$ cat config.mk
export PLATFORM = asap7
export DESIGN_NAME = obs_split_mult_26bit
export DESIGN_NICKNAME = d
export VERILOG_FILES = /design/src/rtl/obs_mult_pkg.sv /design/src/rtl/clmul_bitserial_13bit.sv /design/src/rtl/obs_split_mult_26bit.sv
export SDC_FILE = /design/constraint.sdc
export NUM_CORES = 1
export LEC_CHECK = 0
export BUFFER_PORTS_ARGS = -buffer_cell BUFx2_ASAP7_75t_R
export CAP_MARGIN = 25
export CORE_ASPECT_RATIO = 0.5
export CORE_MARGIN = 2
export CORE_UTILIZATION = 45
export CORNER = TC
export CTS_CLUSTER_SIZE = 25
export DETAILED_ROUTE_END_ITERATION = 7
export HOLD_SLACK_MARGIN = 6.0
export MAX_ROUTING_LAYER = M5
export PLACE_DENSITY = 0.74
export SLEW_MARGIN = 0
export SYNTH_ARGS = -nofsm -noshare
export SYNTH_HDL_FRONTEND = slang
export SYNTH_SLANG_ARGS = --single-unit
$ cat constraint.sdc
# times in ps, capacitances in fF
create_clock -name clk -period 280 [get_ports clk]
set_input_delay 42 -clock clk [delete_from_list [all_inputs] [get_ports clk]]
set_output_delay 42 -clock clk [all_outputs]
set_load 1 [all_outputs]
$ cat src/rtl/obs_mult_pkg.sv
// Shared constants and FSM state type for the split carry-less multiplier.
package obs_mult_pkg;

   localparam int OBS_N = 26;
   localparam int OBS_H = 13;
   localparam int OBS_P = 25;

   typedef enum logic [1:0] {
      IDLE,
      BUSY,
      DONE
   } state_t;

endpackage

$ cat src/rtl/clmul_bitserial_13bit.sv
// One MSB-first shift-XOR accumulator: a GF(2) product of an H-bit
// multiplicand and a multiplier fed one bit per step.
module clmul_bitserial_13bit
   import obs_mult_pkg::*;
#(
   parameter int H = OBS_H,
   parameter int P = 2*H-1
) (
   input  logic         clk,
   input  logic         rst_n,
   input  logic         i_clear,
   input  logic         i_step,
   input  logic [H-1:0] i_mcand,
   input  logic         i_mbit,
   output logic [P-1:0] o_acc
);

   logic [P-1:0] r_acc;
   logic [P-1:0] w_addend;

   assign w_addend = i_mbit ? {{(P-H){1'b0}}, i_mcand} : '0;

   always_ff @(posedge clk or negedge rst_n) begin
      if (!rst_n) begin
         r_acc <= '0;
      end else if (i_clear) begin
         r_acc <= '0;
      end else if (i_step) begin
         r_acc <= (r_acc << 1) ^ w_addend;
      end
   end

   assign o_acc = r_acc;

endmodule

$ cat src/rtl/obs_split_mult_26bit.sv
// Even/odd split of two N-bit GF(2) operands into four bit-serial
// half-width carry-less products, with a valid/ready handshake.
module obs_split_mult_26bit
   import obs_mult_pkg::*;
#(
   parameter int N = OBS_N,
   parameter int H = N/2,
   parameter int P = 2*H-1
) (
   input  logic         clk,
   input  logic         rst_n,
   input  logic         in_valid,
   output logic         in_ready,
   input  logic [N-1:0] a_in,
   input  logic [N-1:0] b_in,
   output logic         out_valid,
   input  logic         out_ready,
   output logic [P-1:0] p_ee,
   output logic [P-1:0] p_eo,
   output logic [P-1:0] p_oe,
   output logic [P-1:0] p_oo
);

   localparam int CW = (H > 1) ? $clog2(H) : 1;
   localparam logic [CW-1:0] CNT_TOP = CW'(H-1);

   state_t        r_state;
   logic [CW-1:0] r_cnt;
   logic          r_in_ready;
   logic          r_out_valid;
   logic [H-1:0]  r_ae, r_ao, r_be, r_bo;

   logic [H-1:0]  w_ae, w_ao, w_be, w_bo;
   logic          w_accept;
   logic          w_step;
   logic          w_be_bit;
   logic          w_bo_bit;

   for (genvar j = 0; j < H; j++) begin : g_split
      assign w_ae[j] = a_in[2*j];
      assign w_ao[j] = a_in[2*j+1];
      assign w_be[j] = b_in[2*j];
      assign w_bo[j] = b_in[2*j+1];
   end

   assign w_accept = (r_state == IDLE) && in_valid;
   assign w_step   = (r_state == BUSY);
   assign w_be_bit = r_be[r_cnt];
   assign w_bo_bit = r_bo[r_cnt];

   always_ff @(posedge clk or negedge rst_n) begin
      if (!rst_n) begin
         r_state     <= IDLE;
         r_cnt       <= '0;
         r_in_ready  <= 1'b1;
         r_out_valid <= 1'b0;
         r_ae        <= '0;
         r_ao        <= '0;
         r_be        <= '0;
         r_bo        <= '0;
      end else begin
         unique case (r_state)
            IDLE: begin
               if (in_valid) begin
                  r_ae       <= w_ae;
                  r_ao       <= w_ao;
                  r_be       <= w_be;
                  r_bo       <= w_bo;
                  r_cnt      <= CNT_TOP;
                  r_in_ready <= 1'b0;
                  r_state    <= BUSY;
               end
            end
            BUSY: begin
               if (r_cnt == '0) begin
                  r_out_valid <= 1'b1;
                  r_state     <= DONE;
               end else begin
                  r_cnt <= r_cnt - 1'b1;
               end
            end
            DONE: begin
               // A new pair is only taken once back in IDLE, never here
               if (out_ready) begin
                  r_out_valid <= 1'b0;
                  r_in_ready  <= 1'b1;
                  r_state     <= IDLE;
               end
            end
            default: begin
               r_out_valid <= 1'b0;
               r_in_ready  <= 1'b1;
               r_state     <= IDLE;
            end
         endcase
      end
   end

   clmul_bitserial_13bit #(.H(H), .P(P)) u_ee (
      .clk     (clk),
      .rst_n   (rst_n),
      .i_clear (w_accept),
      .i_step  (w_step),
      .i_mcand (r_ae),
      .i_mbit  (w_be_bit),
      .o_acc   (p_ee)
   );

   clmul_bitserial_13bit #(.H(H), .P(P)) u_eo (
      .clk     (clk),
      .rst_n   (rst_n),
      .i_clear (w_accept),
      .i_step  (w_step),
      .i_mcand (r_ae),
      .i_mbit  (w_bo_bit),
      .o_acc   (p_eo)
   );

   clmul_bitserial_13bit #(.H(H), .P(P)) u_oe (
      .clk     (clk),
      .rst_n   (rst_n),
      .i_clear (w_accept),
      .i_step  (w_step),
      .i_mcand (r_ao),
      .i_mbit  (w_be_bit),
      .o_acc   (p_oe)
   );

   clmul_bitserial_13bit #(.H(H), .P(P)) u_oo (
      .clk     (clk),
      .rst_n   (rst_n),
      .i_clear (w_accept),
      .i_step  (w_step),
      .i_mcand (r_ao),
      .i_mbit  (w_bo_bit),
      .o_acc   (p_oo)
   );

   assign in_ready  = r_in_ready;
   assign out_valid = r_out_valid;

endmodule
==> results of run 1 <==
worst max-delay path: stages (launching register included):
cell	delay (ps)
DFFASRHQNx1	69
BUFx6f	27
AND2x2	21
AO211x2	21
AO32x1	38
NOR2x2	19
BUFx6f	27
OR5x1	46
NAND3x1	16
cells in the final DEF, fill, tap and decap left out, types with 15 or more instances in the layout:
cell type	netlist	layout
OA222x2	48	48
AND3x1	50	50
AO21x1	106	106
NAND2x1	54	53
AND2x2	17	15
OR3x1	99	99
BUFx6f	8	33
INVx1	114	114
DFFASRHQNx1	160	160
NOR2x1	53	53
OR5x1	48	48
NAND3x1	48	48
BUFx2	65	261
BUFx3	6	22
TIEHIx1	1	160
BUFx16f	0	16
power groups by stage:
stage	combinational [µW]	clock, µW	sequential (µW)
finish	2730	772	1380
global route	2840	801	1400
CTS	2690	775	1380
detailed placement	2640	0	1380
global placement	2590	0	1380
floorplan	2110	0	1340
timing repair:
| action | in CTS | in global routing |
|---|---|---|
| endpoints found under the setup margin | 64 | 101 |
| endpoints found under the hold margin | 77 | 0 |
| hold buffers | 104 | 0 |
| pin swaps | 2 | 11 |
| gates cloned | 0 | 1 |
| gates resized for setup | 5 | 8 |
| setup buffers | 1 | 0 |
synth_stat cells (6+ instances only):
| library cell | instances |
|---|---|
| OR3x1 | 99 |
| BUFx2 | 65 |
| NOR2x1 | 53 |
| AO21x1 | 106 |
| BUFx3 | 6 |
| AND3x1 | 50 |
| DFFASRHQNx1 | 160 |
| NAND2x1 | 54 |
| OA222x2 | 48 |
| AND2x2 | 17 |
| INVx1 | 114 |
| AO32x1 | 8 |
| NOR2x2 | 6 |
| BUFx6f | 8 |
| OR5x1 | 48 |
| NAND3x1 | 48 |
through the flow:
step                instance area, µm²    util  setup WS (ps)  hold WS [ps]
finish                           168.3  0.5868         -33.16         14.91
floorplan                        138.8       -         -32.47         15.33
detailed placement               153.0  0.5337         -32.45         58.73
CTS                              167.9  0.5856         -28.55         12.72
global route                     168.3  0.5868         -38.51         11.97
global placement                 153.0  0.5337         -28.59         58.31
state kept, by name, indices dropped and copies added (netlist names), 13 cells and up:
register / count
u_oe.o_acc: 25
u_ee.o_acc: 25
r_bo: 13
r_be: 13
u_oo.o_acc: 25
r_ao: 13
r_ae: 13
u_eo.o_acc: 25
final cells by class:
class | instances | area [µm²]
tie cells | 160 | 6.998
flip-flops and latches | 160 | 60.65
clock buffers | 21 | 5.934
inverters | 115 | 5.045
clock inverters | 11 | 1.166
repair buffers | 318 | 26.20
fillers | 1367 | 118.5
multi-input cells | 558 | 59.71
well taps | 88 | 2.566
per-layer routing:
layer | wire length (µm) | track usage
M2 | 1165 | 0.1960
M3 | 1762 | 0.1877
M4 | 341 | 0.02214
M5 | 157 | 0.02776
M6 | 0 | -
M7 | 0 | -
worst max-delay path by stage:
stage                   from              to  slack, ps
finish              r_cnt[0]   u_oe.o_acc[9]        -33
global route        r_cnt[0]   u_ee.o_acc[2]        -39
CTS                 r_cnt[0]   u_oo.o_acc[8]        -29
detailed placement  r_cnt[0]   u_oe.o_acc[5]        -32
global placement    r_cnt[0]  u_oe.o_acc[11]        -29
floorplan           r_cnt[0]  u_oo.o_acc[10]        -32
logic make-up (layout without fill, tap and decap cells):
logic type,count (synthesis),count (layout),share of synthesized area
and+or+nand+nor,377,377,0.2905
buffers and inverters,194,465,0.08713
AOI/OAI and AO/OA,180,180,0.1602
DFF,160,160,0.4606
other,1,160,0.0003322
xor gates and xnor gates,1,1,0.001218
==> reports/metrics.cfg, run 1 <==
[worst_setup_path]
reg2reg_slack_ps = -33
r2r_end = u_oe.o_acc[9]
critical_path_required_ps = 335
worstReg2RegStart = r_cnt[0]
worstSetupPathType = reg -> reg
start_kind = register
worstSetupEndpointType = register
critPathMaxFanout = 17
r2r_cells = 8
worst-endpoint-arrival_ps = 368

[power]
intPower_uw = 2869
leakagePower_uw = 0.1180
combPwrFrac = 0.558
vdd_drop_max_v = 0.01006
fin_total_pwr_uw = 4880
p_clk_frac = 0.158
p_sw_frac = 0.4121
switchingPower_uw = 2011
seq_power_share = 0.283
pwr_density_cell_nw_per_um2 = 29000

[timing]
slew_viol_final = 0
period_share = 1.118
finalCriticalPeriod_ps = 313.2
setup_ws_ps = -33.16
max_freq_ghz = 3.193
fin_setup_tns_ps = -1738
final-setup-viol-count = 100
skew_ps = 8.290
rsz0062_at_grt = yes
hold_viol = 0
slew_headroom = 0.6420
worst_pin_slew_ps = 114.6

[clock_tree]
cts_buffer_depth = 2
htreeDepth = 4
path_clk_slew_ps = 13
cts_buffers = 17
insertion_delay_ps = 81
cts_num_sinks = 160
cts_tree = built
root_buffer = BUFx8

[die]
die_area_um2 = 453.8
die_w_um = 28.19
coreArea_um2 = 286.8
num_rows = 44
io-pin-count = 158
fp.dieH_um = 16.10
initial_core_util = 0.4592

[routing]
vias_per_cell = 7.693
first_pass_iters = 4
ant_nets = 0
wl_per_cell_um = 2.394
drt_iter0_markers = 399
num_vias = 11010
drcViolationCount = 0
drt_wl_total_um = 3426

[hold_path]
holdCritPathClass = in -> reg
hold_end = r_state[1]
hp-start = out_ready
worstHoldPathCells = 4

[synthesis]
synth_top_area_cell = DFFASRHQNx1
syn_inst = 913
synthFlopType = DFFASRHQNx1
async_flop_share = 1.000
avgSynthCellArea_um2 = 0.1442
synth_area_um2 = 131.7
seq_area_frac_synth = 0.4606
ys_top_cells_by_area = DFFASRHQNx1, AO21x1, OR3x1
ys_warn_count = 1
synthDistinctLibCells = 27
synth_top_area_share = 0.4606
synth.ff_latch_count = 160

[cells_and_area]
antenna_cells = 0
stdcell_count = 1431
final_layout_size_suffix_gt1_frac = 0.3269
area_growth_pct = 27.78
finalNetCount = 1386

[placed_design]
dp.cells = 1293
dp_hpwl_um = 2368
port_buffers = 157
gp_congestion = 0.6197

[status]
violations = setup timing
status = finished with violations

[global_route]
grt_pass1_vias = 9959
overflow = 0
grt.total_usage = 0.1163
grt_pass1_wl_um = 5268
grt_max_degree = 54

[run]
cap_violations = 0

Note: power is estimated with default switching activity, not from simulation.
==> run 2, diff against run 1 <==
--- a/config.mk
+++ b/config.mk
@@ -8,7 +8,6 @@
 export BUFFER_PORTS_ARGS = -buffer_cell BUFx2_ASAP7_75t_R
 export CAP_MARGIN = 25
 export CORE_ASPECT_RATIO = 0.5
-export CORE_MARGIN = 2
 export CORE_UTILIZATION = 45
 export CORNER = TC
 export CTS_CLUSTER_SIZE = 25
==> run 2 against run 1 <==
The flow still finishes with violations (setup timing). First-iteration DRC count down 13%. Sequential share of layout area increased by 0.19 points. Sequential power about the same. Critical path type unchanged. Clock skew rose by 0.91 ps. Worst hold slack improved by 0.89 ps. Via count fell by 1.4%. Global-route usage up 2.4 points.
==> reports/metrics.cfg, run 2 (same netlist as run 1, synthesis figures left out) <==
[worst_setup_path]
r2r_end = u_oo.o_acc[11]
start_kind = register
crit_path_top_delay_cell = DFFASRHQNx1
worst-endpoint-arrival_ps = 370  ; +2 ps
worstSetupPathType = reg -> reg
critPathTopFamily = simple AND/OR/NAND/NOR gates
cp-startpoint = r_cnt[0]
r2r_cells = 8  ; unchanged
max_stage_delay_ps = 66  ; -3 ps
reg2reg_slack_ps = -36  ; -3 ps
worstReg2RegStart = r_cnt[0]
crit_buf_inv = 2  ; unchanged
cp_cell_sequence = BUFx3, AND2x2, AO211x2, AO32x1, NOR2x2, BUFx6f, OR5x1, NAND3x1
critPathCapture = u_oo.o_acc[11]
cp.depth = 8  ; unchanged
worstSetupEndpointType = register
critical_path_required_ps = 335  ; about the same
critPathMaxFanout = 16  ; -1

[global_route]
grt.total_usage = 0.1404  ; +0.02411
overflow = 0  ; unchanged
grt_pass1_vias = 10320  ; +3.6%
grt_pass1_wl_um = 5101  ; -3.2%
grt_max_degree = 64  ; +19%

[power]
vdd_drop_max_v = 0.009216  ; -8.4%
intPower_uw = 2828  ; -1.4%
switchingPower_uw = 1978  ; -1.7%
p_sw_frac = 0.4115  ; -0.0006149
p_clk_frac = 0.156  ; -0.002
seq_power_share = 0.288  ; +0.005
leakagePower_uw = 0.1168  ; -1.0%
combPwrFrac = 0.556  ; -0.002
pwr_density_cell_nw_per_um2 = 28710  ; -0.99%

[status]
status = finished with violations
violations = setup timing

[die]
coreArea_um2 = 286.8  ; unchanged
io-pin-count = 158  ; unchanged
die_w_um = 26.19  ; -7.1%
die_area_um2 = 369.2  ; -19%
fp.dieH_um = 14.10  ; -12%
initial_core_util = 0.4592  ; unchanged
num_rows = 44  ; unchanged

[timing]
period_share = 1.128  ; +0.009734
setup_ws_ps = -35.88  ; -2.726 ps
slew_viol_final = 0  ; unchanged
slew_headroom = 0.5373  ; -0.1047
fin_setup_tns_ps = -1490  ; +248.2 ps
max_freq_ghz = 3.166  ; -0.86%
skew_ps = 9.198  ; +0.9081 ps
final-setup-viol-count = 54  ; -46%
finalCriticalPeriod_ps = 315.9  ; +2.726 ps
worst_pin_slew_ps = 148.1  ; +33.50 ps
rsz0062_at_grt = yes
hold_viol = 0  ; unchanged

[routing]
drcViolationCount = 0  ; unchanged
wl_m2_um = 1096  ; -5.9%
wl_per_cell_um = 2.266  ; -5.4%
wl_m3_um = 1653  ; -6.2%
drt_iter0_markers = 349  ; -13%
num_vias = 10860  ; -1.4%
vias_per_cell = 7.594  ; -1.3%
ant_nets = 0  ; unchanged
first_pass_iters = 6  ; +2
wl_m4_um = 345  ; +1.2%
drt_wl_total_um = 3240  ; -5.4%

[cells_and_area]
finalNetCount = 1386  ; unchanged
final_layout_size_suffix_gt1_frac = 0.3249  ; -0.001992
multiInputGateArea_um2 = 59.57  ; -0.22%
num-fill-cells = 1402  ; +2.6%
area_growth_pct = 27.09
design_area_um2 = 167.4  ; -0.54%
layout_commonest_cell = BUFx2
antenna_cells = 0  ; unchanged
final_cell_mix = BUFx2, DFFASRHQNx1, TIEHIx1
postLayoutCoreUtil = 0.5836  ; -0.003153
area.sequential_um2 = 60.65  ; unchanged

[run]
cap_violations = 0  ; unchanged

[clock_tree]
cts_buffer_depth = 2  ; unchanged
path_clk_slew_ps = 13  ; about the same
cts_tree = built
insertion_delay_ps = 81  ; about the same
cts_num_sinks = 160  ; unchanged
root_buffer = BUFx8
htreeDepth = 4  ; unchanged
cts_buffers = 17  ; unchanged

[placed_design]
dp_hpwl_um = 2191  ; -7.5%
port_buffers = 157  ; unchanged
place_area_um2 = 152.9  ; about the same
gp_congestion = 0.6346  ; +2.4%

[hold_path]
hp-start = b_in[15]
holdCritPathClass = in -> reg

[run 2: cell types whose count changed in the layout (fill, tap and decap cells not counted), moves of 2 or more]
cell / previous run / this run
BUFx8: 3 / 1
INVx4: 4 / 1
BUFx6f: 33 / 26
BUFx3: 22 / 27
BUFx2: 261 / 266
[run 2: layout make-up]
class,count,area share
Clock buffer,23,0.03511
Clock inverter,8,0.004182
Inverter,115,0.03014
Multi-Input combinational cell,558,0.3560
Sequential cell,160,0.3624
Tap cell,88,0.01533
Tie cell,160,0.04182
Timing Repair Buffer,318,0.1551
[run 2: per-layer routing]
metal  global-route usage  up-vias  share of wire
M6                      -        0              0
M4                0.03063      176           0.11
M2                 0.2378     5928           0.34
M5                0.03271        0          0.045
M7                      -        -              0
M1                      -     3920              -
M3                 0.2251      835           0.51
[run 2: worst register-to-register path: cells and delay by family (launching register included)]
| kind | cells | stage delay (ps) |
|---|---|---|
| buffers and inverters | 2 | 56 |
| AO/OA/AOI/OAI | 2 | 58 |
| flip-flops | 1 | 66 |
| AND/OR/NAND/NOR | 4 | 110 |
[run 2: what timing repair did]
action                                  CTS  global route
pin swaps                                 4             6
endpoints found under the hold margin    93             0
hold buffers                            105             0
setup buffers                             0             0
gates resized for setup                   0             6
endpoints found under the setup margin   52           100
[run 2: power by group through the flow]
stage | Clock (µW) | Combinational [µW] | Sequential [µW]
final | 748 | 2670 | 1390
after global routing | 773 | 2780 | 1400
after CTS | 752 | 2640 | 1380
after detailed placement | 0 | 2610 | 1390
after global placement | 0 | 2560 | 1390
after floorplan | 0 | 2110 | 1340
[run 2: worst min path at each step]
| stage | to | slack (ps) | depth (start not counted) |
|---|---|---|---|
| floorplan | in_ready | 15 | 0 |
| global placement | in_ready | 59 | 1 |
| detailed placement | in_ready | 62 | 1 |
| CTS | r_bo[6] | 10 | 4 |
| global route | r_bo[7] | 12 | 4 |
| finish | r_bo[7] | 16 | 4 |
[run 2: per-stage QoR]
stage,worst slack [ps],cells,total power (µW),hold slack [ps]
finish,-35.88,1430,4806,15.80
global route,-42.70,1430,4959,11.77
CTS,-36.16,1430,4774,9.537
detailed placement,-32.30,1294,3998,62.15
global placement,-28.67,1294,3948,59.11
floorplan,-32.47,1072,3455,15.33
==> run 3, diff against run 2 <==
--- a/config.mk
+++ b/config.mk
@@ -18,4 +18,6 @@
 export SLEW_MARGIN = 0
 export SYNTH_ARGS = -nofsm -noshare
 export SYNTH_HDL_FRONTEND = slang
+export SYNTH_HIERARCHICAL = 1
+export SYNTH_MINIMUM_KEEP_SIZE = 0
 export SYNTH_SLANG_ARGS = --single-unit
==> run 3 against run 2 <==
The flow still finishes with violations (setup timing). Sequential share of layout area increased by 2.4 points. Global-route usage fell by 1.8 points. Wire length down 19%. Non-clock buffer count down 44. Maximum frequency decreased by 3.6%. Critical path depth rose by 2. Count of clock-buffer cells in the layout rose by 4. Cell count is 3.8% lower. Largest power group unchanged. Worst hold slack worse by 6.1 ps.
==> reports/metrics.cfg, run 3 <==
[placed_design]
port_buffers = 157  ; unchanged
gp_congestion = 0.6042  ; -4.8%
dp_hpwl_um = 1819  ; -17%
place_ws_ps = -39.12  ; -6.819 ps

[die]
num_rows = 43  ; -2.3%
io-pin-count = 158  ; unchanged
fp.dieH_um = 13.70  ; -2.8%
die_w_um = 25.41  ; -3.0%
coreArea_um2 = 270.8  ; -5.6%
die_area_um2 = 348.1  ; -5.7%
initial_core_util = 0.4551  ; -0.004123

[clock_tree]
cts_buffer_depth = 2  ; unchanged
cts_buffers = 17  ; unchanged
cts_num_sinks = 160  ; unchanged
path_clk_slew_ps = 13  ; about the same
insertion_delay_ps = 79  ; -2 ps
cts_tree = built
root_buffer = BUFx8
htreeDepth = 4  ; unchanged

[routing]
drt_iter0_markers = 250  ; -28%
drt_wl_total_um = 2632  ; -19%
vias_per_cell = 6.752  ; -11%
first_pass_iters = 4  ; -2
wl_per_cell_um = 1.914  ; -16%
drcViolationCount = 0  ; unchanged
ant_nets = 0  ; unchanged
num_vias = 9284  ; -15%

[cells_and_area]
postLayoutCoreUtil = 0.5803  ; -0.003319
num-fill-cells = 1352  ; -3.6%
area.sequential_um2 = 60.65  ; unchanged
multiInputGateArea_um2 = 50.42  ; -15%
final_cell_mix = BUFx2, DFFASRHQNx1, TIEHIx1
area_growth_pct = 27.51
antenna_cells = 0  ; unchanged
layout_commonest_cell = BUFx2
final_layout_size_suffix_gt1_frac = 0.3988  ; +0.07387
finalNetCount = 1332  ; -3.9%

[synthesis]
avgSynthCellArea_um2 = 0.1397  ; -3.1%
seq_area_frac_synth = 0.4921  ; +0.03149
synth_top_area_cell = DFFASRHQNx1
synthDistinctLibCells = 27  ; unchanged
ys_warn_count = 36  ; +35
synth_common_cells = DFFASRHQNx1, INVx1, OA21x2
yosysMostFrequentCell = DFFASRHQNx1
syn_inst = 882  ; -3.4%
synth_top_area_share = 0.4921  ; +0.03149
async_flop_share = 1.000  ; unchanged
synth_area_um2 = 123.3  ; -6.4%
synthFlopType = DFFASRHQNx1
ys_top_cells_by_area = DFFASRHQNx1, OA21x2, OA211x2
synth.ff_latch_count = 160  ; unchanged

[worst_setup_path]
start_kind = register
max_stage_delay_ps = 61  ; -5 ps
cp_cell_sequence = BUFx3, BUFx6f, BUFx6f, OA211x2, OAI21x1, AOI22x1, BUFx10, AND3x1, OA21x2, OA21x2
worstSetupPathType = reg -> reg
worst-endpoint-arrival_ps = 397  ; +26 ps
crit_buf_inv = 4  ; +2
worstSetupEndpointType = register
critical_path_required_ps = 349  ; +14 ps
critPathTopFamily = compound AO/OA/AOI/OAI gates
reg2reg_slack_ps = -48  ; -12 ps
crit_path_top_delay_cell = DFFASRHQNx1
critPathMaxFanout = 25  ; +9

[status]
violations = setup timing
status = finished with violations

[global_route]
grt_pass1_vias = 8680  ; -16%
grt_max_degree = 76  ; +19%
grt_pass1_wl_um = 4259  ; -17%
grt.total_usage = 0.1226  ; -0.01782
overflow = 0  ; unchanged

[timing]
worst_pin_slew_ps = 122.1  ; -26.00 ps
final-setup-viol-count = 52  ; -3.7%
finalCriticalPeriod_ps = 327.8  ; +11.94 ps
slew_viol_final = 0  ; unchanged
max_freq_ghz = 3.050  ; -3.6%
skew_ps = 5.525  ; -3.674 ps
rsz0062_at_grt = yes
fin_setup_tns_ps = -2110  ; -620.0 ps
hold_viol = 0  ; unchanged
setup_ws_ps = -47.83  ; -11.94 ps
period_share = 1.171  ; +0.04266
slew_headroom = 0.6185  ; +0.08124

[run]
cap_violations = 0  ; unchanged

[power]
vdd_drop_max_v = 0.01029  ; +12%
pwr_density_cell_nw_per_um2 = 28610  ; -0.38%
leakagePower_uw = 0.1131  ; -3.2%

[hold_path]
holdCritPathClass = in -> async

[run 3: cell count changes after synthesis, sizes merged, moves of 36 or more]
cell | previous run | this run
AO21 | 108 | 57
NAND3 | 48 | 1
INV | 115 | 151
OA211 | 4 | 58
OA222 | 48 | 0
AOI21 | 2 | 51
OR3 | 100 | 2
OR5 | 48 | 0
OA21 | 3 | 103
[run 3: where the power goes]
| part | total [µW] | internal, µW | leakage (µW) | switching [µW] |
|---|---|---|---|---|
| Combinational | 2350 | 1200 | 0.0751 | 1150 |
| Sequential | 1330 | 1080 | 0.0266 | 245 |
| Clock | 822 | 527 | 0.0113 | 295 |
| Total | 4500 | 2810 | 0.113 | 1690 |
[run 3: worst reg2reg max path, stage delays in order (launching register included)]
cell and delay [ps]:
DFFASRHQNx1 61, BUFx3 27, BUFx6f 21, BUFx6f 20
OA211x2 38, OAI21x1 15, AOI22x1 18, BUFx10 33
AND3x1 42, OA21x2 23, OA21x2 23
[run 3: area by class of cell]
class | instances | area share
clock buffer | 27 | 0.04453
clock inverter | 5 | 0.002783
inverter | 151 | 0.04221
multi-input combinational | 512 | 0.3208
sequential | 160 | 0.3859
tap | 86 | 0.01596
tie | 160 | 0.04453
timing repair buffer | 274 | 0.1433
[run 3: path summary, 6_finish.rpt]
kind,startpoint,to,cells after the start
worst min register to register,in_ready,in_ready,1
worst max-delay path,r_cnt[0],u_eo/o_acc[4],10
min in group clk,a_in[7],r_ao[3],4
max in group asynchronous,rst_n,in_ready,3
worst max register to register,r_cnt[0],u_eo/o_acc[4],10
worst min-delay path,rst_n,r_ae[8],3
[run 3: logic make-up after synthesis]
family          Yosys count  share of synthesized area
compound gates          280                     0.2412
buf+inv                 205                    0.09759
xor+xnor                  1                   0.001301
flops                   160                     0.4921
simple gates            231                     0.1661
other cells               5                   0.001774
[run 3: repair_timing]
action	in CTS	in global routing
resized for setup	7	4
setup buffers	3	0
endpoints found under the setup margin	52	52
hold buffers	69	1
hold endpoints to repair	80	1
cloned	1	0
pin swaps	5	35
[run 3: through the flow]
step	hold slack [ps]	instances	area, µm²	total power, µW
after CTS	6.138	1374	156.9	4494
final	9.659	1375	157.2	4496
after floorplan	15.33	1037	130.4	3213
after global placement	58.04	1269	143.8	3575
after detailed placement	57.42	1269	143.8	3616
after global routing	8.958	1375	157.2	4662
[run 3: layer usage]
layer,up-vias,wire (µm),global-route usage
M7,-,0,-
M6,0,0,-
M5,0,112,0.02973
M4,151,199,0.02914
M3,523,1350,0.1932
M2,5129,969,0.2083
M1,3481,-,-
